--- config.mk ---
export PLATFORM = ihp-sg13g2
export DESIGN_NAME = disp_arbiter
export DESIGN_NICKNAME = d
export VERILOG_FILES = /design/src/rtl/disp_pkg.sv /design/src/rtl/disp_scan.sv /design/src/rtl/disp_arbiter.sv
export SDC_FILE = /design/constraint.sdc
export NUM_CORES = 1
export LEC_CHECK = 0
export ABC_CLOCK_PERIOD_IN_PS = 2180
export CAP_MARGIN = 25
export CORE_MARGIN = 25
export CORE_UTILIZATION = 55
export DETAILED_ROUTE_END_ITERATION = 10
export DONT_BUFFER_PORTS = 1
export PLACE_DENSITY = 0.69
export REMOVE_ABC_BUFFERS = 1
export SETUP_SLACK_MARGIN = 0.3
export SLEW_MARGIN = 20
export SYNTH_ARGS = -nofsm -noshare
export SYNTH_HDL_FRONTEND = slang
export SYNTH_SLANG_ARGS = --single-unit
--- constraint.sdc ---
create_clock -name clock -period 2.18 [get_ports clock]
set_clock_uncertainty 0.15 [all_clocks]
set_input_delay 0.436 -clock clock [delete_from_list [all_inputs] [get_ports clock]]
set_output_delay 0.436 -clock clock [all_outputs]
set_load 0.005 [all_outputs]
--- src/rtl/disp_pkg.sv ---
// Shared types and constants for the seven-segment display arbiter.
// Segment order is {g,f,e,d,c,b,a}, active-low; anodes are active-low.
package disp_pkg;

    localparam int NUM_REQ   = 3;
    localparam int REQ_ALARM = 0;
    localparam int REQ_DIR   = 1;
    localparam int REQ_STAT  = 2;

    typedef enum logic [1:0] {
        IDLE,
        SHOW,
        OPEN
    } state_t;

    localparam logic [NUM_REQ-1:0] GRANT_NONE  = 3'b000;
    localparam logic [NUM_REQ-1:0] GRANT_ALARM = 3'b001;
    localparam logic [NUM_REQ-1:0] GRANT_DIR   = 3'b010;
    localparam logic [NUM_REQ-1:0] GRANT_STAT  = 3'b100;

    localparam logic [6:0] SEG_BLANK = 7'b1111111;
    localparam logic [3:0] AN_OFF    = 4'b1111;
    localparam logic [3:0] AN_DIG0   = 4'b1110;
    localparam logic [3:0] AN_DIG1   = 4'b1101;
    localparam logic [3:0] AN_DIG2   = 4'b1011;
    localparam logic [3:0] AN_DIG3   = 4'b0111;

    // Glyphs the requesters use to build their four-digit patterns.
    localparam logic [6:0] GLYPH_0    = 7'b1000000;
    localparam logic [6:0] GLYPH_1    = 7'b1111001;
    localparam logic [6:0] GLYPH_2    = 7'b0100100;
    localparam logic [6:0] GLYPH_3    = 7'b0110000;
    localparam logic [6:0] GLYPH_A    = 7'b0001000;
    localparam logic [6:0] GLYPH_E    = 7'b0000110;
    localparam logic [6:0] GLYPH_F    = 7'b0001110;
    localparam logic [6:0] GLYPH_L    = 7'b1000111;
    localparam logic [6:0] GLYPH_R    = 7'b0101111;
    localparam logic [6:0] GLYPH_DASH = 7'b0111111;

    // Isolates the lowest set request bit, giving a one-hot fixed-priority winner.
    function automatic logic [NUM_REQ-1:0] lowestReq(input logic [NUM_REQ-1:0] r);
        return r & (~r + NUM_REQ'(1));
    endfunction

endpackage

--- src/rtl/disp_scan.sv ---
// Digit scanner: free-running scan counter, per-slot blanking and registered seg/an.
module disp_scan
    import disp_pkg::*;
#(
    parameter int SCAN_BITS    = 19,
    parameter int BLANK_CYCLES = 1024
) (
    input  logic        clock,
    input  logic        reset,
    input  logic [27:0] pattern,
    input  logic        valid,
    output logic [6:0]  seg,
    output logic [3:0]  an
);

    localparam int SLOT_BITS = SCAN_BITS - 2;
    localparam logic [SLOT_BITS-1:0] BLANK_LIM = SLOT_BITS'(BLANK_CYCLES);

    logic [SCAN_BITS-1:0] scanCnt;
    logic [1:0]           digit;
    logic [SLOT_BITS-1:0] slotPos;
    logic                 blank;
    logic [6:0]           digitSeg;
    logic [3:0]           digitAn;

    assign digit   = scanCnt[SCAN_BITS-1 -: 2];
    assign slotPos = scanCnt[SLOT_BITS-1:0];
    assign blank   = !valid || (slotPos < BLANK_LIM);

    always_comb begin
        digitSeg = SEG_BLANK;
        digitAn  = AN_OFF;
        case (digit)
            2'd0: begin digitSeg = pattern[6:0];   digitAn = AN_DIG0; end
            2'd1: begin digitSeg = pattern[13:7];  digitAn = AN_DIG1; end
            2'd2: begin digitSeg = pattern[20:14]; digitAn = AN_DIG2; end
            default: begin digitSeg = pattern[27:21]; digitAn = AN_DIG3; end
        endcase
    end

    // Leading blank cycles of every slot suppress ghosting while anodes switch.
    always_ff @(posedge clock) begin
        if (reset) begin
            scanCnt <= '0;
            seg     <= SEG_BLANK;
            an      <= AN_OFF;
        end else begin
            scanCnt <= scanCnt + SCAN_BITS'(1);
            seg     <= blank ? SEG_BLANK : digitSeg;
            an      <= blank ? AN_OFF : digitAn;
        end
    end

endmodule

--- src/rtl/disp_arbiter.sv ---
// Fixed-priority owner of the 4-digit display with minimum hold and alarm preemption.
// Optional macro DISP_BLINK_EN makes the alarm pattern flash.
module disp_arbiter
    import disp_pkg::*;
#(
    parameter int SCAN_BITS    = 19,
    parameter int BLANK_CYCLES = 1024,
    parameter int HOLD_CYCLES  = 50000000,
    parameter int BLINK_BITS   = 26
) (
    input  logic               clock,
    input  logic               reset,
    input  logic [NUM_REQ-1:0] req,
    input  logic [27:0]        pat0,
    input  logic [27:0]        pat1,
    input  logic [27:0]        pat2,
    output logic [NUM_REQ-1:0] grant,
    output logic [6:0]         seg,
    output logic [3:0]         an
);

    localparam int HOLD_W = (HOLD_CYCLES > 1) ? $clog2(HOLD_CYCLES) : 1;
    localparam logic [HOLD_W-1:0] HOLD_LOAD = HOLD_W'(HOLD_CYCLES - 1);

    state_t             state;
    logic [HOLD_W-1:0]  holdCnt;
    logic [NUM_REQ-1:0] winner;
    logic [27:0]        activePat;
    logic               blinkOn;
    logic               scanValid;

    assign winner = lowestReq(req);

    // The owner's own request is ignored in SHOW so a glimpse lasts the full hold.
    always_ff @(posedge clock) begin
        if (reset) begin
            state   <= IDLE;
            grant   <= GRANT_NONE;
            holdCnt <= '0;
        end else begin
            case (state)
                IDLE: begin
                    if (|req) begin
                        grant   <= winner;
                        holdCnt <= HOLD_LOAD;
                        state   <= SHOW;
                    end
                end
                SHOW: begin
                    if (req[REQ_ALARM] && (grant != GRANT_ALARM)) begin
                        grant   <= GRANT_ALARM;
                        holdCnt <= HOLD_LOAD;
                    end else if (holdCnt == '0) begin
                        state <= OPEN;
                    end else begin
                        holdCnt <= holdCnt - HOLD_W'(1);
                    end
                end
                OPEN: begin
                    if (!(|req)) begin
                        grant <= GRANT_NONE;
                        state <= IDLE;
                    end else if (winner != grant) begin
                        grant   <= winner;
                        holdCnt <= HOLD_LOAD;
                        state   <= SHOW;
                    end
                end
                default: begin
                    grant <= GRANT_NONE;
                    state <= IDLE;
                end
            endcase
        end
    end

    // Live pattern of the owner, so direction changes show without re-arbitration.
    always_comb begin
        activePat = '0;
        case (grant)
            GRANT_ALARM: activePat = pat0;
            GRANT_DIR:   activePat = pat1;
            GRANT_STAT:  activePat = pat2;
            default:     activePat = '0;
        endcase
    end

`ifdef DISP_BLINK_EN
    logic [BLINK_BITS-1:0] blinkCnt;

    always_ff @(posedge clock) begin
        if (reset) begin
            blinkCnt <= '0;
        end else begin
            blinkCnt <= blinkCnt + BLINK_BITS'(1);
        end
    end

    assign blinkOn = (grant == GRANT_ALARM) && blinkCnt[BLINK_BITS-1];
`else
    // Steady alarm; BLINK_BITS has no role in this build.
    assign blinkOn = 1'b0 && (BLINK_BITS > 0);
`endif

    assign scanValid = (grant != GRANT_NONE) && !blinkOn;

    disp_scan #(
        .SCAN_BITS    (SCAN_BITS),
        .BLANK_CYCLES (BLANK_CYCLES)
    ) u_scan (
        .clock   (clock),
        .reset   (reset),
        .pattern (activePat),
        .valid   (scanValid),
        .seg     (seg),
        .an      (an)
    );

endmodule

==> results of run 1 <==
==> cells by family after synthesis <==
| group | after synthesis |
|---|---|
| other | 1 |
| flip-flops | 61 |
| XOR/XNOR | 17 |
| multiplexers | 4 |
| buffers and inverters | 73 |
| AND/OR/NAND/NOR | 220 |
| AO/OA/AOI/OAI | 133 |
==> registers in the layout (all words and copies together) (netlist names) <==
register and cells:
holdCnt 26, u_scan.scanCnt 19, u_scan.seg 7, u_scan.an 4
grant 3, state 2
==> cells in the final DEF (no fill, tap or decap), drive strengths merged, types with 2 or more instances in the layout <==
master / count
a221oi: 18
and4: 7
nor2b: 5
and3: 7
o21ai: 39
nor3: 21
nand3b: 13
and2: 10
dfrbpq: 61
a21oi: 48
nand2b: 6
or4: 2
xnor2: 8
a21o: 6
inv: 31
or3: 2
nand2: 40
or2: 17
a22oi: 22
nor4: 13
nand4: 8
nor2: 47
xor2: 9
nand3: 22
buf: 54
mux2: 4
tiehi: 61
==> per-layer routing <==
layer / up-vias / share of wire (%)
Metal5: - / 0
Metal4: 0 / 3.1
Metal1: 1928 / -
Metal3: 93 / 48
Metal2: 1664 / 49
==> per-stage QoR <==
step	setup WS, ns	cells	hold WS, ns	setup TNS, ns	power (W)
after global routing	0.3222	582	0.001905	0	0.002698
after detailed placement	0.3933	559	0.1563	0	0.001723
after global placement	0.4611	559	0.1472	0	0.001717
final	0.4563	582	0.01796	0	0.002605
after floorplan	-0.1234	524	0.1250	-0.9913	0.001677
after CTS	0.4158	579	0.02266	0	0.002618
==> area by class of cell <==
| type | instances | area (um^2) | share of cell area, % |
|---|---|---|---|
| clock buffers | 17 | 391.9 | 4.859 |
| clock inverters | 3 | 16.33 | 0.2025 |
| inverters | 28 | 152.4 | 1.890 |
| multi-input cells | 374 | 3781 | 46.88 |
| flip-flops and latches | 61 | 2988 | 37.05 |
| tie cells | 61 | 442.7 | 5.489 |
| repair buffers | 38 | 292.1 | 3.622 |
==> where the power goes <==
part,switching (W),internal (W)
Clock,0.000331,0.000556
Combinational,0.000105,0.0000683
Sequential,0.0000248,0.00152
Total,0.000461,0.00214
==> worst max-delay path by stage <==
stage	to	startpoint	slack, ns
finish	holdCnt[20]	grant[0]	0.46
global route	holdCnt[20]	grant[0]	0.32
CTS	holdCnt[17]	grant[0]	0.42
detailed placement	holdCnt[17]	req[0]	0.39
global placement	holdCnt[6]	req[0]	0.46
floorplan	holdCnt[18]	grant[0]	-0.12
==> what timing repair did <==
action                     in CTS  in global routing
setup endpoints to repair       0                  6
setup buffers                   0                  2
resized for setup               0                  5
hold buffers                    0                  1
hold endpoints to repair        0                  4
==> flow_summary.yaml, run 1 <==
yosys:
  post-synth-top-area-cell: "dfrbpq_1"
  post_synth_main_area_contributors: "dfrbpq_1 41%, a21oi_1 5.7%, o21ai_1 4.8%"
  syn_area_per_cell_um2: 14.39
  mappedNetlistArea_mm2: 0.007327
  synth.ff_latch_count: 61
  synth_cells: 509
  synth-simple-area-share_pct: 28.41
  synth-compound-area-share_pct: 18.79
  synth.distinct_cells: 33
  synth.top_cell.area_share_pct: 40.79
  yosys.cell_count.top_type: "dfrbpq_1"
  combinational_family_with_the_most_area_after_synthesis: "simple AND/OR/NAND/NOR gates"
  yosys.area_share.xor_xnor_pct: 3.368
  synth.mux.area_fraction_pct: 0.9907
  most_common_library_cells_after_synthesis: "61 x dfrbpq_1, 47 x nor2_1, 46 x a21oi_1"
  synth_top_flop_cell: "dfrbpq_1"
  synth_sequential_area_ratio_pct: 40.79
  ys_warn_count: 1
flow_run:
  maximum_capacitance_violations: 0
run_status:
  violations: "fanout limit"
  run_status: "complete, but fails checks"
setup_path:
  timing.critical_path.required_ns: 2.24
  arrival_ns: 1.79
  worstReg2RegStart: "grant[0]"
  worstSetupEndpointType: "flip-flop"
  worst-setup-path-type: "reg2reg"
  kind_of_cell_adding_the_most_delay_to_the_critical_path: "simple AND/OR/NAND/NOR gates"
  worst_r2r_endpoint: "holdCnt[20]"
  crit_buf_inv: 1
  cp.depth: 7
  worst_path_max_delay_cell: "o21ai_1"
  worstPathCellList: "nor2b_1, buf_1, a21oi_2, o21ai_1, and2_1, and4_1, nor3_1"
  worstRegToRegCells: 7
  critical_path.startpoint_type: "flip-flop"
  regToRegSetupSlack_ns: 0.46
  critical_path.max_fanout: 8
  critical-path-max-stage-delay_ns: 0.27
sta:
  timing.slew.headroom_pct: 80.72
  post-route-period-util_pct: 79.07
  final_hold_viol_count: 0
  fanout_violations: 1
  grt_setup_unrepaired: "no"
  worst_pin_slew_ns: 0.4835
  period_minus_slack_ns: 1.724
  fmax_mhz: 580.1
  timing.final.setup_violations: 0
  finalMaxSlewViolations: 0
floorplan:
  row_count: 30
  die_width_um: 165.4
  floorplan.io_pins: 103
  die_area_mm2: 0.02736
  fp.coreArea_mm2: 0.01301
  nWellTaps: 0
  dieHeight_um: 165.4
  start_util_pct: 56.32
hold_path:
  end_of_the_worst_hold_path: "holdCnt[10]"
  min_from: "reset"
  hp-class: "in2reg"
  whs_path_depth: 1
pwr:
  powerDensity_mw_per_mm2: 323.0
  leakage_nw: 339.6
  vdd.ir_drop.worst_mv: 3.320
drt:
  route.detailed.wl_per_inst_um: 26.52
  postRouteAntennaNets: 0
  wirelength_metal2_um: 7499
  remaining_drc_errors: 0
  wirelength_um: 15440
  tritonroute_pass_1_iters: 4
  routed-wl-metal3_um: 7463
  post_drt_via_cell_ratio: 6.332
  detailroute.via_count: 3685
  drt_first_iter_violations: 332
  wl_metal4_um: 473
cts:
  clkLatencyLatePin_ns: 0.33
  cts_sinks: 61
  numCtsBuffers: 17
  htreeDepth: 4
  cts_tree: "built"
  worst_setup_hold_path_clk_slew_ns: 0.03
  ctsLongestPathBuffers: 2
  cts-root-buf: "buf_4"
global_routing:
  grtUsagemetal3_pct: 12.30
  pin_count_of_the_biggest_net_entering_global_routing: 57
  number_of_antenna_violations_at_the_first_check_in_global_routing: 0
  groute.layer.metal2.usage_pct: 19.57
  grt_busiest_layer: "Metal2"
  globalRoutemetal4Util_pct: 0.05057
  grt_first_pass_wirelength_um: 23950
  number_of_global_route_vias_before_repair: 3746
  globalRouteTotalUtil_pct: 7.773
  global_route.overflow_total: 0
place:
  gp_routability_congestion: 0.5962
  placedInstanceArea_mm2: 0.007615
  dpl.hpwl_um: 12150
  portBuffers: 0
finish:
  layout-area-overhead-vs-synth_pct: 10.08
  nets_finish: 670
  fillerInstances: 711
  post-route-util_pct: 61.99
  count_of_inserted_antenna_diode_cells: 0
  drive_above_1_share_pct: 5.498
  finalInstanceArea_mm2: 0.008065
(Power assumes the default switching activity.)
==> run 2: changes to the inputs <==
--- a/config.mk
+++ b/config.mk
@@ -5,13 +5,13 @@
 export SDC_FILE = /design/constraint.sdc
 export NUM_CORES = 1
 export LEC_CHECK = 0
-export ABC_CLOCK_PERIOD_IN_PS = 2180
+export ABC_CLOCK_PERIOD_IN_PS = 1550
 export CAP_MARGIN = 25
 export CORE_MARGIN = 25
 export CORE_UTILIZATION = 55
 export DETAILED_ROUTE_END_ITERATION = 10
 export DONT_BUFFER_PORTS = 1
-export PLACE_DENSITY = 0.69
+export PLACE_DENSITY = 0.72
 export REMOVE_ABC_BUFFERS = 1
 export SETUP_SLACK_MARGIN = 0.3
 export SLEW_MARGIN = 20
==> constraint.sdc (replaced) <==
create_clock -name clock -period 1.55 [get_ports clock]
set_clock_uncertainty 0.15 [all_clocks]
set_input_delay 0.31 -clock clock [delete_from_list [all_inputs] [get_ports clock]]
set_output_delay 0.31 -clock clock [all_outputs]
set_load 0.005 [all_outputs]
==> run 2 against run 1 <==
  * The run still ends with fanout limit unresolved
  * Hold slack better by 0.0037 ns
  * Sequential power up 41%
  * Non-clock buffer count up 91
  * Flip-flop and latch count unchanged
  * Combinational power up 140%
  * Clock power up 39%
  * Fmax up 11%
  * First-iteration DRC count up 6.3%
  * Highest routed layer is now Metal5
  * Utilization up 12 points
==> flow_summary.yaml, run 2 (synthesis results as in run 1) <==
flow_run:
  maximum_capacitance_violations: 0
sta:
  fmax_mhz: 645.3
  timing.slew.headroom_pct: 90.54
  worst_pin_slew_ns: 0.2371
  period_minus_slack_ns: 1.550
  fanout_violations: 2
  final_hold_viol_count: 0
  finalMaxSlewViolations: 0
  grt_setup_unrepaired: "yes"
  post-route-period-util_pct: 99.97
  timing.final.ws_setup_ns: 0.0004349
  timing.final.setup_violations: 0
cts:
  clkLatencyLatePin_ns: 0.33
  cts_sinks: 61
  worst_setup_hold_path_clk_slew_ns: 0.03
  numCtsBuffers: 17
  cts-root-buf: "buf_4"
  ctsLongestPathBuffers: 2
  cts_tree: "built"
  htreeDepth: 4
floorplan:
  start_util_pct: 56.32
  floorplan.io_pins: 103
  row_count: 30
  nWellTaps: 0
  dieHeight_um: 165.4
  die_width_um: 165.4
  fp.coreArea_mm2: 0.01301
  die_area_mm2: 0.02736
pwr:
  vdd.ir_drop.worst_mv: 4.598
  p_total_w: 0.003811
  powerDensity_mw_per_mm2: 397.2
  leakage_nw: 276.4
setup_path:
  crit_buf_inv: 3
  worstPathCellList: "buf_8, nor2b_2, nand4_1, nand4_1, buf_2, buf_1, and2_1, and4_1, nor3_2"
  worst-setup-path-type: "reg2reg"
  worstRegToRegCells: 9
  arrival_ns: 1.61
  worst_path_max_delay_cell: "dfrbpq_2"
  critical_path.startpoint_type: "flip-flop"
  cp.depth: 9
  worst_r2r_endpoint: "holdCnt[20]"
  critical_path.max_fanout: 6
  kind_of_cell_adding_the_most_delay_to_the_critical_path: "simple AND/OR/NAND/NOR gates"
  timing.critical_path.required_ns: 1.62
  critical-path-max-stage-delay_ns: 0.22
  path_common_cell: "nand4_1"
  regToRegSetupSlack_ns: 0.0004
  worstReg2RegStart: "grant[0]"
  worstSetupEndpointType: "flip-flop"
drt:
  routed-wl-metal3_um: 8124
  postRouteAntennaNets: 0
  route.detailed.wl_per_inst_um: 26.67
  post_drt_via_cell_ratio: 6.210
  top_layer_used: "Metal5"
  wirelength_metal2_um: 8931
  wl_metal4_um: 846
  wirelength_um: 17950
  drt_first_iter_violations: 353
  detailroute.via_count: 4179
  tritonroute_pass_1_iters: 5
  remaining_drc_errors: 0
run_status:
  run_status: "complete, but fails checks"
  violations: "fanout limit"
hold_path:
  whs_path_depth: 2
  end_of_the_worst_hold_path: "grant[2]"
  min_from: "reset"
  hp-class: "in2reg"
finish:
  layout_top_registers: "holdCnt: 26 flops, u_scan.scanCnt: 19 flops, u_scan.seg: 7 flops"
  area.sequential_mm2: 0.003012
  largest_reg_flops: 26
  finalInstanceArea_mm2: 0.009593
  final_common_cell: "buf_1"
  layout-area-overhead-vs-synth_pct: 30.93
  drive_above_1_share_pct: 19.76
  most-common-layout-cells: "76 x buf_1, 61 x tiehi, 48 x dfrbpq_1, 39 x nor2_1, 39 x o21ai_1"
  count_of_inserted_antenna_diode_cells: 0
  regMostFlops: "holdCnt"
  multi_input_area_mm2: 0.004010
  nets_finish: 761
  fillerInstances: 599
global_routing:
  grt_first_pass_wirelength_um: 25500
  global_route.overflow_total: 0
  number_of_global_route_vias_before_repair: 3963
  number_of_antenna_violations_at_the_first_check_in_global_routing: 0
  globalRouteTotalUtil_pct: 8.260
  pin_count_of_the_biggest_net_entering_global_routing: 57
place:
  dpl.hpwl_um: 12520
  portBuffers: 0
  placedInstanceArea_mm2: 0.008009
  dp_slack_ns: -0.02093
  gp_routability_congestion: 0.6125
-- run 2: power breakdown --
group	switching (W)	internal, W
combinational	0.000212	0.000195
clock	0.000450	0.000782
sequential	0.0000289	0.00214
-- run 2: worst max path at each step --
| stage | slack (ns) | endpoint | startpoint |
|---|---|---|---|
| finish | 0.0004 | holdCnt[20] | grant[0] |
| global route | -0.11 | holdCnt[12] | grant[1] |
| CTS | 0.06 | holdCnt[23] | holdCnt[10] |
| detailed placement | -0.02 | holdCnt[6] | req[0] |
| global placement | 0.03 | holdCnt[13] | req[0] |
| floorplan | -0.75 | holdCnt[18] | grant[0] |
-- run 2: what timing repair did --
| action | in CTS | in global routing |
|---|---|---|
| hold buffers | 5 | 3 |
| gates cloned | 0 | 0 |
| setup endpoints to repair | 53 | 56 |
| resized for setup | 57 | 53 |
| endpoints found under the hold margin | 47 | 42 |
| pin swaps | 48 | 37 |
| setup buffers | 27 | 22 |
-- run 2: final cells by class --
cell class	instances	share of cell area [%]
clock buffers	17	4.085
tie cells	61	4.615
clock inverters	3	0.1702
multi-input cells	374	41.80
flip-flops and latches	61	31.40
repair buffers	129	16.30
inverters	28	1.627
-- run 2: per-layer routing --
layer,global-route usage [%],vias to the layer above
Metal2,20.58,1908
Metal3,13.17,151
Metal5,0,-
Metal4,0.1349,8
Metal1,-,2112
-- run 2: worst reg2reg max path: cells and delay by family (launching register included) --
family / cells / stage delay (ns)
flip-flops: 1 / 0.22
buffers and inverters: 3 / 0.31
AND/OR/NAND/NOR: 6 / 0.76
-- run 2: metrics by stage --
stage          cells  hold WS (ns)  utilization (%)  setup TNS, ns
3_5_place_dp     596        0.1611            61.56       -0.03833
2_1_floorplan    524        0.1250                -         -16.04
4_1_cts          648      -0.08821            69.87              0
6_report         673       0.02166            73.74              0
5_1_grt          673      0.008319            73.74        -0.6621
3_3_place_gp     596        0.1497            61.56              0
==> run 3: changes to the inputs <==
--- a/config.mk
+++ b/config.mk
@@ -11,7 +11,7 @@
 export CORE_UTILIZATION = 55
 export DETAILED_ROUTE_END_ITERATION = 10
 export DONT_BUFFER_PORTS = 1
-export PLACE_DENSITY = 0.72
+export PLACE_DENSITY_LB_ADDON = 0.1
 export REMOVE_ABC_BUFFERS = 1
 export SETUP_SLACK_MARGIN = 0.3
 export SLEW_MARGIN = 20
==> run 3 against run 2 <==
  * The flow finishes with violations (hold timing, fanout limit, setup timing)
  * Fmax shrank 1.1%
  * Via count is 1.3% higher
  * Critical path depth rose by 1
  * Flip-flop and latch count unchanged
  * Die area is the same
==> flow_summary.yaml, run 3 (synthesis results as in run 1) <==
finish:
  most-common-layout-cells: "79 x buf_1, 61 x tiehi, 51 x dfrbpq_1, 41 x buf_8, 40 x nor2_1"
  layout-area-overhead-vs-synth_pct: 30.16
  layout_top_registers: "holdCnt: 26 flops, u_scan.scanCnt: 19 flops, u_scan.seg: 7 flops"
  post-route-util_pct: 73.31
  final_common_cell: "buf_1"
  fillerInstances: 620
  final_cell_count_no_fill: 682
  count_of_inserted_antenna_diode_cells: 0
  regMostFlops: "holdCnt"
  drive_above_1_share_pct: 19.06
  largest_reg_flops: 26
  nets_finish: 770
setup_path:
  worstSetupEndpointType: "flip-flop"
  arrival_ns: 1.63
  timing.critical_path.required_ns: 1.61
  worst-setup-path-type: "reg2reg"
  critical_path.startpoint_type: "flip-flop"
  critical_path.max_fanout: 6
sta:
  timing.final.ws_setup_ns: -0.01625
  grt_setup_unrepaired: "yes"
  fmax_mhz: 638.5
  timing.slew.headroom_pct: 88.60
  worst_pin_slew_ns: 0.2857
  timing.final.setup_violations: 7
  post-route-period-util_pct: 101.0
  setup-tns-final_ns: -0.06953
  fin_hold_ws_ns: -0.1042
  final_hold_viol_count: 42
  period_minus_slack_ns: 1.566
  finalMaxSlewViolations: 0
  fanout_violations: 1
floorplan:
  fp.coreArea_mm2: 0.01301
  start_util_pct: 56.32
  floorplan.io_pins: 103
  die_area_mm2: 0.02736
  dieHeight_um: 165.4
  row_count: 30
  nWellTaps: 0
  die_width_um: 165.4
run_status:
  run_status: "complete, but fails checks"
  violations: "hold timing, fanout limit, setup timing"
drt:
  detailroute.via_count: 4233
  wirelength_um: 18020
  drt_first_iter_violations: 412
  route.detailed.wl_per_inst_um: 26.42
  tritonroute_pass_1_iters: 5
  post_drt_via_cell_ratio: 6.207
  postRouteAntennaNets: 0
  remaining_drc_errors: 0
cts:
  worst_setup_hold_path_clk_slew_ns: 0.03
  ctsLongestPathBuffers: 2
  numCtsBuffers: 17
  clkLatencyLatePin_ns: 0.33
  cts_tree: "built"
  htreeDepth: 4
  cts_sinks: 61
  cts-root-buf: "buf_4"
pwr:
  netSwitchingPower_w: 0.0006836
  leakage_nw: 275.9
  power_frac_clock_pct: 32.9
  sw_frac_of_total_pct: 18.10
  vdd.ir_drop.worst_mv: 9.534
  power_report.internal_total_w: 0.003094
  powerDensity_mw_per_mm2: 396.1
  seqPwrFrac_pct: 57.5
  share_comb_of_total_power_pct: 9.7
  p_total_w: 0.003778
place:
  dp_slack_ns: -0.0002123
  dpl.hpwl_um: 12980
  placed_cells_incl_taps: 597
  gp_routability_congestion: 0.5830
  portBuffers: 0
global_routing:
  number_of_global_route_vias_before_repair: 3986
  number_of_antenna_violations_at_the_first_check_in_global_routing: 0
  global_route.overflow_total: 0
  grt_first_pass_wirelength_um: 26500
  pin_count_of_the_biggest_net_entering_global_routing: 57
  globalRouteTotalUtil_pct: 8.611
hold_path:
  hp-class: "in2reg"
flow_run:
  maximum_capacitance_violations: 0
[run 3: cell count changes in the layout (fill, tap and decap cells not counted), moves of 2 or more]
| cell | delta |
|---|---|
| buf_8 | +8 |
| buf_16 | -6 |
| buf_2 | +4 |
| buf_1 | +3 |
| dfrbpq_1 | +3 |
| dfrbpq_2 | -3 |
| nor3_1 | +3 |
| nor3_2 | -3 |
| a21oi_1 | +2 |
| a21oi_2 | -2 |
| inv_1 | +2 |
| inv_2 | -2 |
[run 3: per-stage QoR]
stage	hold slack [ns]	cell area, um^2
2_1_floorplan	0.1250	7361
3_3_place_gp	0.1494	7967
3_5_place_dp	0.1635	7967
4_1_cts	-0.08622	9087
5_1_grt	-0.1211	9536
6_report	-0.1042	9536
[run 3: worst paths after layout]
kind | startpoint | cells after the start | to | slack (ns)
setup / recovery | grant[0] | 10 | holdCnt[19] | -0.02
hold / removal | reset | 1 | holdCnt[18] | -0.10
setup reg to reg | grant[0] | 10 | holdCnt[19] | -0.02
hold reg to reg | holdCnt[23] | 2 | holdCnt[23] | 0.17
[run 3: metal layers]
layer / GRT usage [%] / vias up / wire, um
Metal4: 0.1517 / 0 / 850
Metal5: 0 / - / 0
Metal2: 21.90 / 1932 / 9004
Metal1: - / 2136 / -
Metal3: 13.38 / 165 / 8164
[run 3: layout make-up]
cell class                      instances  area (um^2)  area share [%]
Multi-Input combinational cell        374         3988           41.82
Sequential cell                        61         3006           31.53
Timing Repair Buffer                  138         1539           16.13
Tie cell                               61        442.7           4.642
Clock buffer                           17        391.9           4.110
Inverter                               28        152.4           1.598
Clock inverter                          3        16.33          0.1712
[run 3: power groups by stage]
stage | clock network (W) | registers (W) | logic, W
2_1_floorplan | 0 | 0.00218 | 0.000175
3_3_place_gp | 0 | 0.00218 | 0.000264
3_5_place_dp | 0 | 0.00218 | 0.000270
4_1_cts | 0.00126 | 0.00217 | 0.000322
5_1_grt | 0.00133 | 0.00217 | 0.000402
6_report | 0.00124 | 0.00217 | 0.000365
[run 3: critical path, stage by stage, from the launching register on]
cell	delay, ns
dfrbpq_2	0.20
buf_1	0.09
buf_8	0.09
nor2b_2	0.04
nand4_1	0.07
nand4_1	0.18
a22oi_1	0.18
buf_2	0.16
buf_8	0.09
and4_1	0.16
nor3_1	0.04
[run 3: repair_timing]
| action | in CTS | in global routing |
|---|---|---|
| setup endpoints to repair | 50 | 55 |
| endpoints found under the hold margin | 47 | 43 |
| pin swaps | 55 | 38 |
| setup buffers | 33 | 25 |
| hold buffers | 6 | 2 |
| gates resized for setup | 70 | 42 |
